**src/rtl/fib_stream_gen.sv**
```systemverilog
// fib_stream_gen: parametrised Fibonacci term generator with a valid/ready
// output stream. Each accepted start emits F0..F(n_terms-1). The stream
// supports backpressure, reports the index of every term, flags the final
// term, pulses done after a run and raises a sticky overflow flag.
//
// Optional feature (macro FIB_SATURATE_EN): when defined, a sum that carries
// out of WIDTH bits, or that uses an already-wrapped operand, loads all-ones
// instead of the truncated value. When undefined, terms wrap modulo 2^WIDTH.
//
// Ports:
//   clk        system clock, rising edge
//   reset      synchronous active-low reset (0 = reset)
//   start      request a run; sampled only in IDLE
//   n_terms    number of terms to emit; sampled with start
//   busy       high in RUN and DONE
//   out_valid  term available
//   out_ready  consumer accepts term
//   out_data   current term value
//   out_index  index of current term (F0 = index 0)
//   out_last   current term is the final one of the run
//   done       one-cycle pulse after the last transfer or a zero-length run
//   overflow   sticky; an emitted term exceeded WIDTH bits
//
// State | meaning
// IDLE  | waiting for start
// RUN   | presenting terms on the stream
// DONE  | one-cycle completion pulse, then back to IDLE
module fib_stream_gen #(
  parameter int WIDTH = 32,
  parameter int CNT_W = 8
) (
  input  logic             clk,
  input  logic             reset,
  input  logic             start,
  input  logic [CNT_W-1:0] n_terms,
  output logic             busy,
  output logic             out_valid,
  input  logic             out_ready,
  output logic [WIDTH-1:0] out_data,
  output logic [CNT_W-1:0] out_index,
  output logic             out_last,
  output logic             done,
  output logic             overflow
);

  typedef enum logic [1:0] {IDLE, RUN, DONE} state_t;

  state_t           state;
  logic [WIDTH-1:0] a;
  logic [WIDTH-1:0] b;
  logic             a_wr;
  logic             b_wr;
  logic [CNT_W-1:0] idx;
  logic [CNT_W-1:0] n_lat;

  logic [WIDTH:0]   sum_full;
  logic [WIDTH-1:0] b_next;
  logic             b_wr_next;

  assign sum_full = {1'b0, a} + {1'b0, b};

  // A wrapped operand means the true sum has also left the WIDTH range,
  // so the flag propagates even when this particular add does not carry.
  always_comb begin
    b_wr_next = sum_full[WIDTH] | a_wr | b_wr;
`ifdef FIB_SATURATE_EN
    b_next = b_wr_next ? {WIDTH{1'b1}} : sum_full[WIDTH-1:0];
`else
    b_next = sum_full[WIDTH-1:0];
`endif
  end

  assign out_data  = a;
  assign out_index = idx;

  always_ff @(posedge clk) begin
    if (!reset) begin
      state     <= IDLE;
      a         <= '0;
      b         <= '0;
      a_wr      <= 1'b0;
      b_wr      <= 1'b0;
      idx       <= '0;
      n_lat     <= '0;
      overflow  <= 1'b0;
      busy      <= 1'b0;
      out_valid <= 1'b0;
      out_last  <= 1'b0;
      done      <= 1'b0;
    end else begin
      case (state)
        IDLE: begin
          done <= 1'b0;
          if (start) begin
            overflow <= 1'b0;
            busy     <= 1'b1;
            if (n_terms != '0) begin
              n_lat     <= n_terms;
              a         <= '0;
              b         <= WIDTH'(1);
              a_wr      <= 1'b0;
              b_wr      <= 1'b0;
              idx       <= '0;
              out_valid <= 1'b1;
              out_last  <= (n_terms == CNT_W'(1));
              state     <= RUN;
            end else begin
              done  <= 1'b1;
              state <= DONE;
            end
          end
        end

        RUN: begin
          if (out_ready) begin
            a    <= b;
            b    <= b_next;
            a_wr <= b_wr;
            b_wr <= b_wr_next;
            idx  <= idx + CNT_W'(1);
            if (a_wr) begin
              overflow <= 1'b1;
            end
            if (out_last) begin
              out_valid <= 1'b0;
              out_last  <= 1'b0;
              done      <= 1'b1;
              state     <= DONE;
            end else begin
              // Not last means idx <= n_lat-2, so idx+2 cannot wrap.
              out_last <= ((idx + CNT_W'(2)) == n_lat);
            end
          end
        end

        DONE: begin
          done  <= 1'b0;
          busy  <= 1'b0;
          state <= IDLE;
        end

        default: begin
          state <= IDLE;
        end
      endcase
    end
  end

endmodule

```
**config.mk**
```make
export PLATFORM = ihp-sg13g2
export DESIGN_NAME = fib_stream_gen
export DESIGN_NICKNAME = d
export VERILOG_FILES = /design/src/rtl/fib_stream_gen.sv
export SDC_FILE = /design/constraint.sdc
export NUM_CORES = 1
export LEC_CHECK = 0
export ABC_AREA = 1
export BUFFER_PORTS_ARGS = -buffer_cell sg13g2_buf_2
export CAP_MARGIN = 30
export CORE_ASPECT_RATIO = 0.5
export CORE_MARGIN = 20
export CORE_UTILIZATION = 54
export DETAILED_ROUTE_END_ITERATION = 16
export GPL_TIMING_DRIVEN = 0
export MAX_ROUTING_LAYER = Metal4
export PLACE_DENSITY = 0.78
export SLEW_MARGIN = 15
export SYNTH_ARGS = -nofsm -noshare
export SYNTH_HDL_FRONTEND = slang
export SYNTH_SLANG_ARGS = --single-unit
```
**constraint.sdc**
```tcl
create_clock -name clk -period 2.3 [get_ports clk]
set_input_delay 0.46 -clock clk [delete_from_list [all_inputs] [get_ports clk]]
set_output_delay 0.46 -clock clk [all_outputs]
set_load 0.02 [all_outputs]
```
-- Yosys cells after proc, flatten, opt, wreduce, memory -nomap -nowiden
Index checks and enable logic that the tools add are counted.
- muxes and demuxes: 44
- add/subtract/negate cells: 3
- bitwise logic cells: 2
- reduce and logical (&&, ||, !) cells: 12
- equality and inequality tests: 9
- operators by type and width (cell ; count):
    $mux W32 ; 6
    $pmux W32 S2 ; 2
    $add A32 B32 Y33 ; 1
    $mux W8 ; 3
    $mux W1 ; 20
    $pmux W8 S2 ; 1
    $pmux W1 S2 ; 6
    $ne A2 B2 Y1 const B ; 5
    $reduce_and A3 Y1 ; 3
    $add A8 B1 Y8 const B ; 1
    $add A8 B2 Y8 const B ; 1
    $eq A8 B1 Y1 const B ; 1
    $eq A8 B8 Y1 ; 1
    $mux W2 ; 4
    $reduce_and A4 Y1 ; 2
    $reduce_bool A8 Y1 ; 1
    $reduce_and A5 Y1 ; 1
    $pmux W2 S2 ; 1
    $reduce_bool A2 Y1 ; 2
    $pmux W1 S3 ; 1
    $reduce_bool A3 Y1 ; 1
    $eq A2 B1 Y1 const B ; 1
    $eq A2 B2 Y1 const B ; 1
    $logic_not A2 Y1 ; 1
    other kinds (2) ; 3
- input port bits: 12
- word-level logic and storage cells: 82
- register bits: 89

-- Logic depth before layout (Yosys ltp)
Gate-level depths: netlist of the first run.
- depth in word-level cells: 5
- depth in mapped cells: 36

-- Worst setup path after synthesis of the first run
No wires, ideal clock.
- path type: register -> register
- from: register a[0], in the netlist out_data[0]
- to: register b_wr
- arrival: 2.178 ns
- setup slack: -0.003 ns
- data required time: 2.175 ns
- library setup time: 0.125 ns
- cell stages (with the launch flop): 37
- path through: dfrbpq_1 > nand2_2 > o21ai_1 > nand2_2 > nand2_2 > nand2_2 > nand2_2 > nand2_2 > nand2_2 > nand3_1 > nand2_2 > nand3_1 > nand2_2 > nand3_1 > nand2_2 > nand2_2 > nand2_2 > nand2_2 > nand2_2 > nand2_2 > nand2_2 > nand2_2 > nand2_2 > nand2_2 > nand2_2 > nand2_2 > nand2_2 > nand2_2 > nand2_2 > nand2_2 > nand2_2 > nand2_2 > nand2_2 > nand2_2 > nand2_2 > nand2_2 > a21oi_2
- word-level cells in the longest chain between the ends: 5
- ends and longest elaborated chain (what ; RTL line ; source):
    start, declared ; 49 ; logic [WIDTH-1:0] a;
    start signal, assigned ; 79 ; a <= '0;
    start signal, assigned ; 99 ; a <= '0;
    start signal, assigned ; 116 ; a <= b;
    $add A32 B32 Y33 ; 60 ; assign sum_full = {1'b0, a} + {1'b0, b};
    $or A1 B1 Y1 (2 in series) ; 65 ; b_wr_next = sum_full[WIDTH] | a_wr | b_wr;
    $mux W1 ; 115 ; if (out_ready) begin
    $pmux W1 S2 ; 91 ; case (state)
    end signal, assigned ; 119 ; b_wr <= b_wr_next;
    end, declared ; 52 ; logic b_wr;
Every way passes these cells. The select of a mux whose other input is x is not followed.
A chain may end at the register's enable or synchronous reset.

-- Worst setup path in the final report of the first run
- from: register b[0]
- to: register b_wr
- word-level cells in the longest chain between the ends: 5
- ends and longest elaborated chain (what ; RTL line ; source):
    start, declared ; 50 ; logic [WIDTH-1:0] b;
    start signal, assigned ; 117 ; b <= b_next;
    $add A32 B32 Y33 ; 60 ;
    $or A1 B1 Y1 (2 in series) ; 65 ;
    $mux W1 ; 115 ;
    $pmux W1 S2 ; 91 ;
Every way passes these cells. The select of a mux whose other input is x is not followed.

==> impl_metrics.json, run 1 <==
{
  "status": "finished, violations left",
  "failed_checks": "fanout limit, setup timing",
  "hold_class": "reg2reg",
  "grt_pass1_vias": 6526,
  "num_antenna_cells": 0,
  "critPathArrivalTime_ns": 3.00,
  "antenna_found_initial": 0,
  "utilization_pct": 77.0,
  "final_common_cell": "buf_1",
  "hold_violations": 0,
  "reg2reg_slack_ns": -0.53,
  "drt_pass1_iterations": 5,
  "synth_top_area_share_pct": 44.9,
  "worstReg2RegEnd": "b_wr",
  "worstPathBufferInverterCount": 0,
  "cp_slowest_cell": "dfrbpq_2",
  "tapCellCount": 0,
  "ys.flop_type": "dfrbpq_1",
  "synth_top_area_cell": "dfrbpq_1",
  "grt.overflow.total": 0,
  "path_max_fanout": 3,
  "drc": 0,
  "io_pins": 57,
  "dr_wl_metal4_mm": 3.91,
  "worstHoldStart": "out_valid",
  "grt_pass1_wl_mm": 43.0,
  "initial_core_util_pct": 56.6,
  "drive_above_1_share_pct": 15.9,
  "cp_data_required_time_ns": 2.47,
  "p_leak_nw": 338,
  "cts_tree": "built",
  "min_to": "out_valid",
  "worstSkewPairLatency_ns": 0.31,
  "drv_fanout": 1,
  "ys_ff_latch": 89,
  "cts_num_sinks": 89,
  "synth.distinct_cells": 35,
  "grt_max_degree": 17,
  "die_x_um": 230,
  "htreeDepth": 4,
  "routed-wl-metal3_mm": 10.3,
  "ys_top_cells_by_area": "dfrbpq_1 (45%), nor2_1 (8.9%), nand2_1 (7.9%)",
  "worst-setup-path-type": "reg2reg",
  "detail-route-antenna-nets": 0,
  "numCtsBuffers": 17,
  "dpl_cell_area_um2": 11000,
  "clk_pin_slew_ns": 0.03,
  "cp-end-kind": "flip-flop",
  "rsz0062_at_grt": "yes",
  "max_clock_freq_mhz": 353,
  "synth-seq-area-share_pct": 44.9,
  "critPathTopFamily": "simple AND/OR/NAND/NOR gates",
  "synth_cells": 722,
  "rr_worst_depth": 36,
  "die_area_um2": 30900,
  "io_buffers": 56,
  "syn_to_final_growth_pct": 36.2,
  "gp_congestion": 0.630,
  "vias": 6455,
  "nFillCells": 722,
  "slew_headroom_pct": 88.1,
  "netlist_area_um2": 9700,
  "power_per_cell_area_nw_per_um2": 301,
  "ys_warn_count": 1,
  "cts_buffer_depth": 2,
  "rows": 24,
  "worst_setup_path_start_kind": "flip-flop",
  "drtIter0Drc": 619,
  "post-route-worst-setup-slack_ns": -0.534,
  "groute.usage.overall_pct": 16.9,
  "cts_root_buffer": "buf_8",
  "tns_ns": -5.26,
  "setup_viol": 17,
  "vdd_drop_max_mv": 20.9,
  "final_area_um2": 13200,
  "min_path_cells": 2,
  "regArea_um2": 4370,
  "tightest_slew_ns": 0.299,
  "cpPeakStageDelay_ns": 0.20,
  "final_min_period_over_clock_period_pct": 123,
  "multi_input_area_um2": 4680,
  "crit_top_cell": "nand2_2",
  "dp_hpwl_mm": 14.8,
  "drv_cap": 0,
  "fin_nets": 1092,
  "wl_mm": 26.7,
  "vias_per_cell": 5.95,
  "fin_skew_ns": 0.0101,
  "wl_per_cell_um": 24.6,
  "holdBufCountCts": 0,
  "slew_viol_final": 0,
  "worstReg2RegStart": "b[0]",
  "timing.hold.ws_ns": 0.308,
  "avgSynthCellArea_um2": 13.4,
  "wl_metal2_mm": 12.5,
  "core-area_um2": 17200,
  "period_minus_slack_ns": 2.83,
  "mostFrequentLayoutCells": "buf_1 (201), nor2_1 (119), nand2_1 (102), inv_1 (98), tiehi (89)",
  "chipHeight_um": 135
}
logic make-up (layout without fill, tap and decap cells):
| kind of cell | after synthesis | count (layout) | share of synthesized area (%) |
|---|---|---|---|
| AND/OR/NAND/NOR | 347 | 347 | 29.8 |
| AO/OA/AOI/OAI | 152 | 152 | 15.5 |
| buffers and inverters | 120 | 395 | 7.72 |
| flip-flops | 89 | 89 | 44.9 |
| XOR/XNOR | 13 | 13 | 1.94 |
| other | 1 | 89 | 0.0748 |
final cells by class:
cell class              instances  share of cell area (%)
inverters                      95                    4.00
multi-input cells             512                    35.4
plain buffers                  25                    1.68
tie cells                      89                    4.89
clock inverters                 7                   0.288
flip-flops and latches         89                    33.1
clock buffers                  17                    5.67
repair buffers                251                    15.0
sequential cells by signal, summed over array words and instances, names as in the netlist:
name	count
a_wr	1
b	32
b_wr	1
busy	1
done	1
n_lat	8
out_data	32
out_index	8
out_last	1
out_valid	1
overflow	1
state	2
tightest hold or removal path, stage by stage, from the launching register on:
cell	delay (ns)
dfrbpq_1	0.18
o21ai_1	0.04
a21oi_1	0.05
power breakdown:
group | internal, mW | switching [mW]
clock network | 1.05 | 0.530
logic | 0.0645 | 0.175
registers | 2.14 | 0.0161
worst max-delay path by stage:
stage | startpoint | to | slack [ns] | depth (start not counted)
after floorplan | out_data[0] | b_wr | 0.05 | 36
after global placement | b[0] | b_wr | -0.19 | 36
after detailed placement | b[0] | b[31] | -0.28 | 32
after CTS | out_data[1] | b_wr | -0.15 | 36
after global routing | b[0] | b_wr | -0.69 | 36
final | b[0] | b_wr | -0.53 | 36
synth_stat cells (2+ instances only):
cell	number
xnor2_1	9
nor2b_1	3
nand3_1	41
buf_1	20
nand2_2	47
inv_1	91
nor4_1	2
dfrbpq_1	89
a21oi_1	72
inv_2	3
nand2b_2	3
a221oi_1	5
buf_4	2
or2_2	4
nor3_1	6
nand2_1	105
o21ai_1	31
xor2_1	4
nand3b_1	7
a21o_1	10
or2_1	4
nor2_1	119
a22oi_1	33
through the flow:
stage,power (mW),setup slack (ns),cells
after detailed placement,2.39,-0.278,890
after CTS,3.95,-0.147,1153
after global routing,4.07,-0.693,1085
after global placement,2.37,-0.193,866
final,3.97,-0.534,1085
after floorplan,2.30,0.0467,810
layer usage:
metal	track usage, %	vias to the layer above	part of all wire, %
Metal1	-	3044	-
Metal2	30.6	2884	47
Metal3	16.3	527	39
Metal4	3.99	0	15
Metal5	-	-	0
what timing repair did:
item | CTS | global route
endpoints found under the setup margin | 9 | 27
endpoints found under the hold margin | 0 | 0
setup buffers | 239 | 33
pin swaps | 15 | 27
gates resized for setup | 9 | 31
Note: power is estimated with default switching activity, not from simulation.
==> run 2: changes to the inputs <==
--- a/config.mk
+++ b/config.mk
@@ -14,8 +14,9 @@
 export DETAILED_ROUTE_END_ITERATION = 16
 export GPL_TIMING_DRIVEN = 0
 export MAX_ROUTING_LAYER = Metal4
-export PLACE_DENSITY = 0.78
+export PLACE_DENSITY_LB_ADDON = 0.1
 export SLEW_MARGIN = 15
 export SYNTH_ARGS = -nofsm -noshare
 export SYNTH_HDL_FRONTEND = slang
 export SYNTH_SLANG_ARGS = --single-unit
+export TNS_END_PERCENT = 10
==> run 2 against run 1 <==
The flow still finishes with violations (fanout limit, setup timing); via count rose by 9.2%; global-route usage rose by 0.99 points; worst hold slack got worse by 0.0015 ns; maximum frequency fell by 2.2%; die area did not move; critical path depth fell by 2; final area rose by 5.3%.
==> impl_metrics.json, run 2 (same netlist as run 1, synthesis figures left out) <==
{
  "status": "finished, violations left",
  "failed_checks": "fanout limit, setup timing",
  "wl_metal2_mm": 13.0,
  "cts_tree": "built",
  "p_sw_mw": 0.758,
  "dr_wl_metal4_mm": 4.91,
  "wl_mm": 29.5,
  "initial_core_util_pct": 56.6,
  "final_area_um2": 13900,
  "grt_max_degree": 17,
  "cp_slowest_cell": "dfrbpq_2",
  "mostFrequentLayoutCells": "buf_1 (281), nor2_1 (119), nand2_1 (102), inv_1 (98), tiehi (89)",
  "slew_headroom_pct": 88.0,
  "grt_pass1_vias": 6748,
  "fin_skew_ns": 0.00756,
  "combPwrFrac_pct": 6.1,
  "p_clk_share_pct": 40.7,
  "hold_violations": 0,
  "routed-wl-metal3_mm": 11.6,
  "num_antenna_cells": 0,
  "utilization_pct": 81.1,
  "drtIter0Drc": 866,
  "rows": 24,
  "p_sw_share_pct": 18.7,
  "crit_top_cell": "nand2_2",
  "cp_data_required_time_ns": 2.46,
  "top_layer": "Metal4",
  "detail-route-antenna-nets": 0,
  "io_buffers": 56,
  "hold_class": "reg2reg",
  "holdBufCountCts": 0,
  "vdd_drop_max_mv": 7.05,
  "tapCellCount": 0,
  "slew_viol_final": 0,
  "dpl_cell_area_um2": 11000,
  "drv_fanout": 1,
  "io_pins": 57,
  "dp_hpwl_mm": 14.9,
  "chipHeight_um": 135,
  "antenna_found_initial": 0,
  "wl_per_cell_um": 25.0,
  "clk_pin_slew_ns": 0.03,
  "cp-end-kind": "flip-flop",
  "gp_congestion": 0.664,
  "drt_pass1_iterations": 7,
  "fin_nets": 1177,
  "grt_pass1_wl_mm": 45.3,
  "tightest_slew_ns": 0.301,
  "critPathArrivalTime_ns": 3.06,
  "grt.overflow.total": 0,
  "final_common_cell": "buf_1",
  "rsz0062_at_grt": "yes",
  "die_x_um": 230,
  "worst-setup-path-type": "reg2reg",
  "final_min_period_over_clock_period_pct": 126,
  "drive_above_1_share_pct": 14.9,
  "power_per_cell_area_nw_per_um2": 291,
  "drc": 0,
  "max_clock_freq_mhz": 345,
  "die_area_um2": 30900,
  "vias": 7051,
  "cts_num_sinks": 89,
  "cts_root_buffer": "buf_8",
  "drv_cap": 0,
  "numCtsBuffers": 17,
  "worstSkewPairLatency_ns": 0.30,
  "vias_per_cell": 5.99,
  "groute.usage.overall_pct": 17.9,
  "seqPwrFrac_pct": 53.2,
  "worst_setup_path_start_kind": "flip-flop",
  "p_leak_nw": 313,
  "cpPeakStageDelay_ns": 0.22,
  "post-route-worst-setup-slack_ns": -0.598,
  "syn_to_final_growth_pct": 43.3,
  "path_max_fanout": 4,
  "htreeDepth": 4,
  "setup_viol": 22,
  "period_minus_slack_ns": 2.90,
  "cts_buffer_depth": 2,
  "core-area_um2": 17200,
  "internal-power_mw": 3.29,
  "critPathTopFamily": "simple AND/OR/NAND/NOR gates",
  "worstPathBufferInverterCount": 2
}
[run 2: cell type report]
type,count,area [um2]
Inverter,95,528
Buffer,25,221
Clock buffer,25,807
Tie cell,89,646
Fill cell,629,3250
Sequential cell,89,4370
Timing Repair Buffer,336,2680
Multi-Input combinational cell,512,4620
Clock inverter,7,38.1
[run 2: metal layers]
layer / up-vias / track usage [%]
Metal1: 3228 / -
Metal2: 3104 / 31.7
Metal3: 719 / 17.6
Metal4: 0 / 4.43
Metal5: - / -
[run 2: per-stage QoR]
stage / hold WS [ns] / TNS [ns] / instances / total power, mW / setup slack (ns)
after global routing: 0.323 / -13.38 / 1178 / 4.14 / -0.775
after global placement: 0.301 / -0.908 / 866 / 2.37 / -0.203
after floorplan: 0.275 / 0 / 810 / 2.30 / 0.0467
after CTS: 0.311 / -2.79 / 1180 / 4.02 / -0.191
after detailed placement: 0.303 / -1.80 / 890 / 2.40 / -0.315
final: 0.307 / -9.66 / 1178 / 4.05 / -0.598
[run 2: worst min-delay path, cell delays in order, from the launching register on]
cell and delay [ns]:
dfrbpq_1 0.17, o21ai_1 0.04, a21oi_1 0.05
[run 2: final timing paths]
path | from | end | slack, ns | depth (start not counted)
worst min-delay path | out_valid | out_valid | 0.31 | 2
worst max register to register | out_data[1] | b[31] | -0.60 | 34
worst min register to register | out_valid | out_valid | 0.31 | 2
worst max-delay path | out_data[1] | b[31] | -0.60 | 34
[run 2: what timing repair did]
item,CTS,global route
pin swaps,15,14
setup endpoints to repair,10,25
resized for setup,4,37
setup buffers,258,27
endpoints found under the hold margin,0,0
[run 2: power groups by stage]
stage	combinational [mW]	sequential (mW)	clock, mW
2_1_floorplan	0.128	2.17	0
3_3_place_gp	0.200	2.17	0
3_5_place_dp	0.225	2.17	0
4_1_cts	0.231	2.15	1.64
5_1_grt	0.268	2.15	1.71
6_report	0.247	2.15	1.65
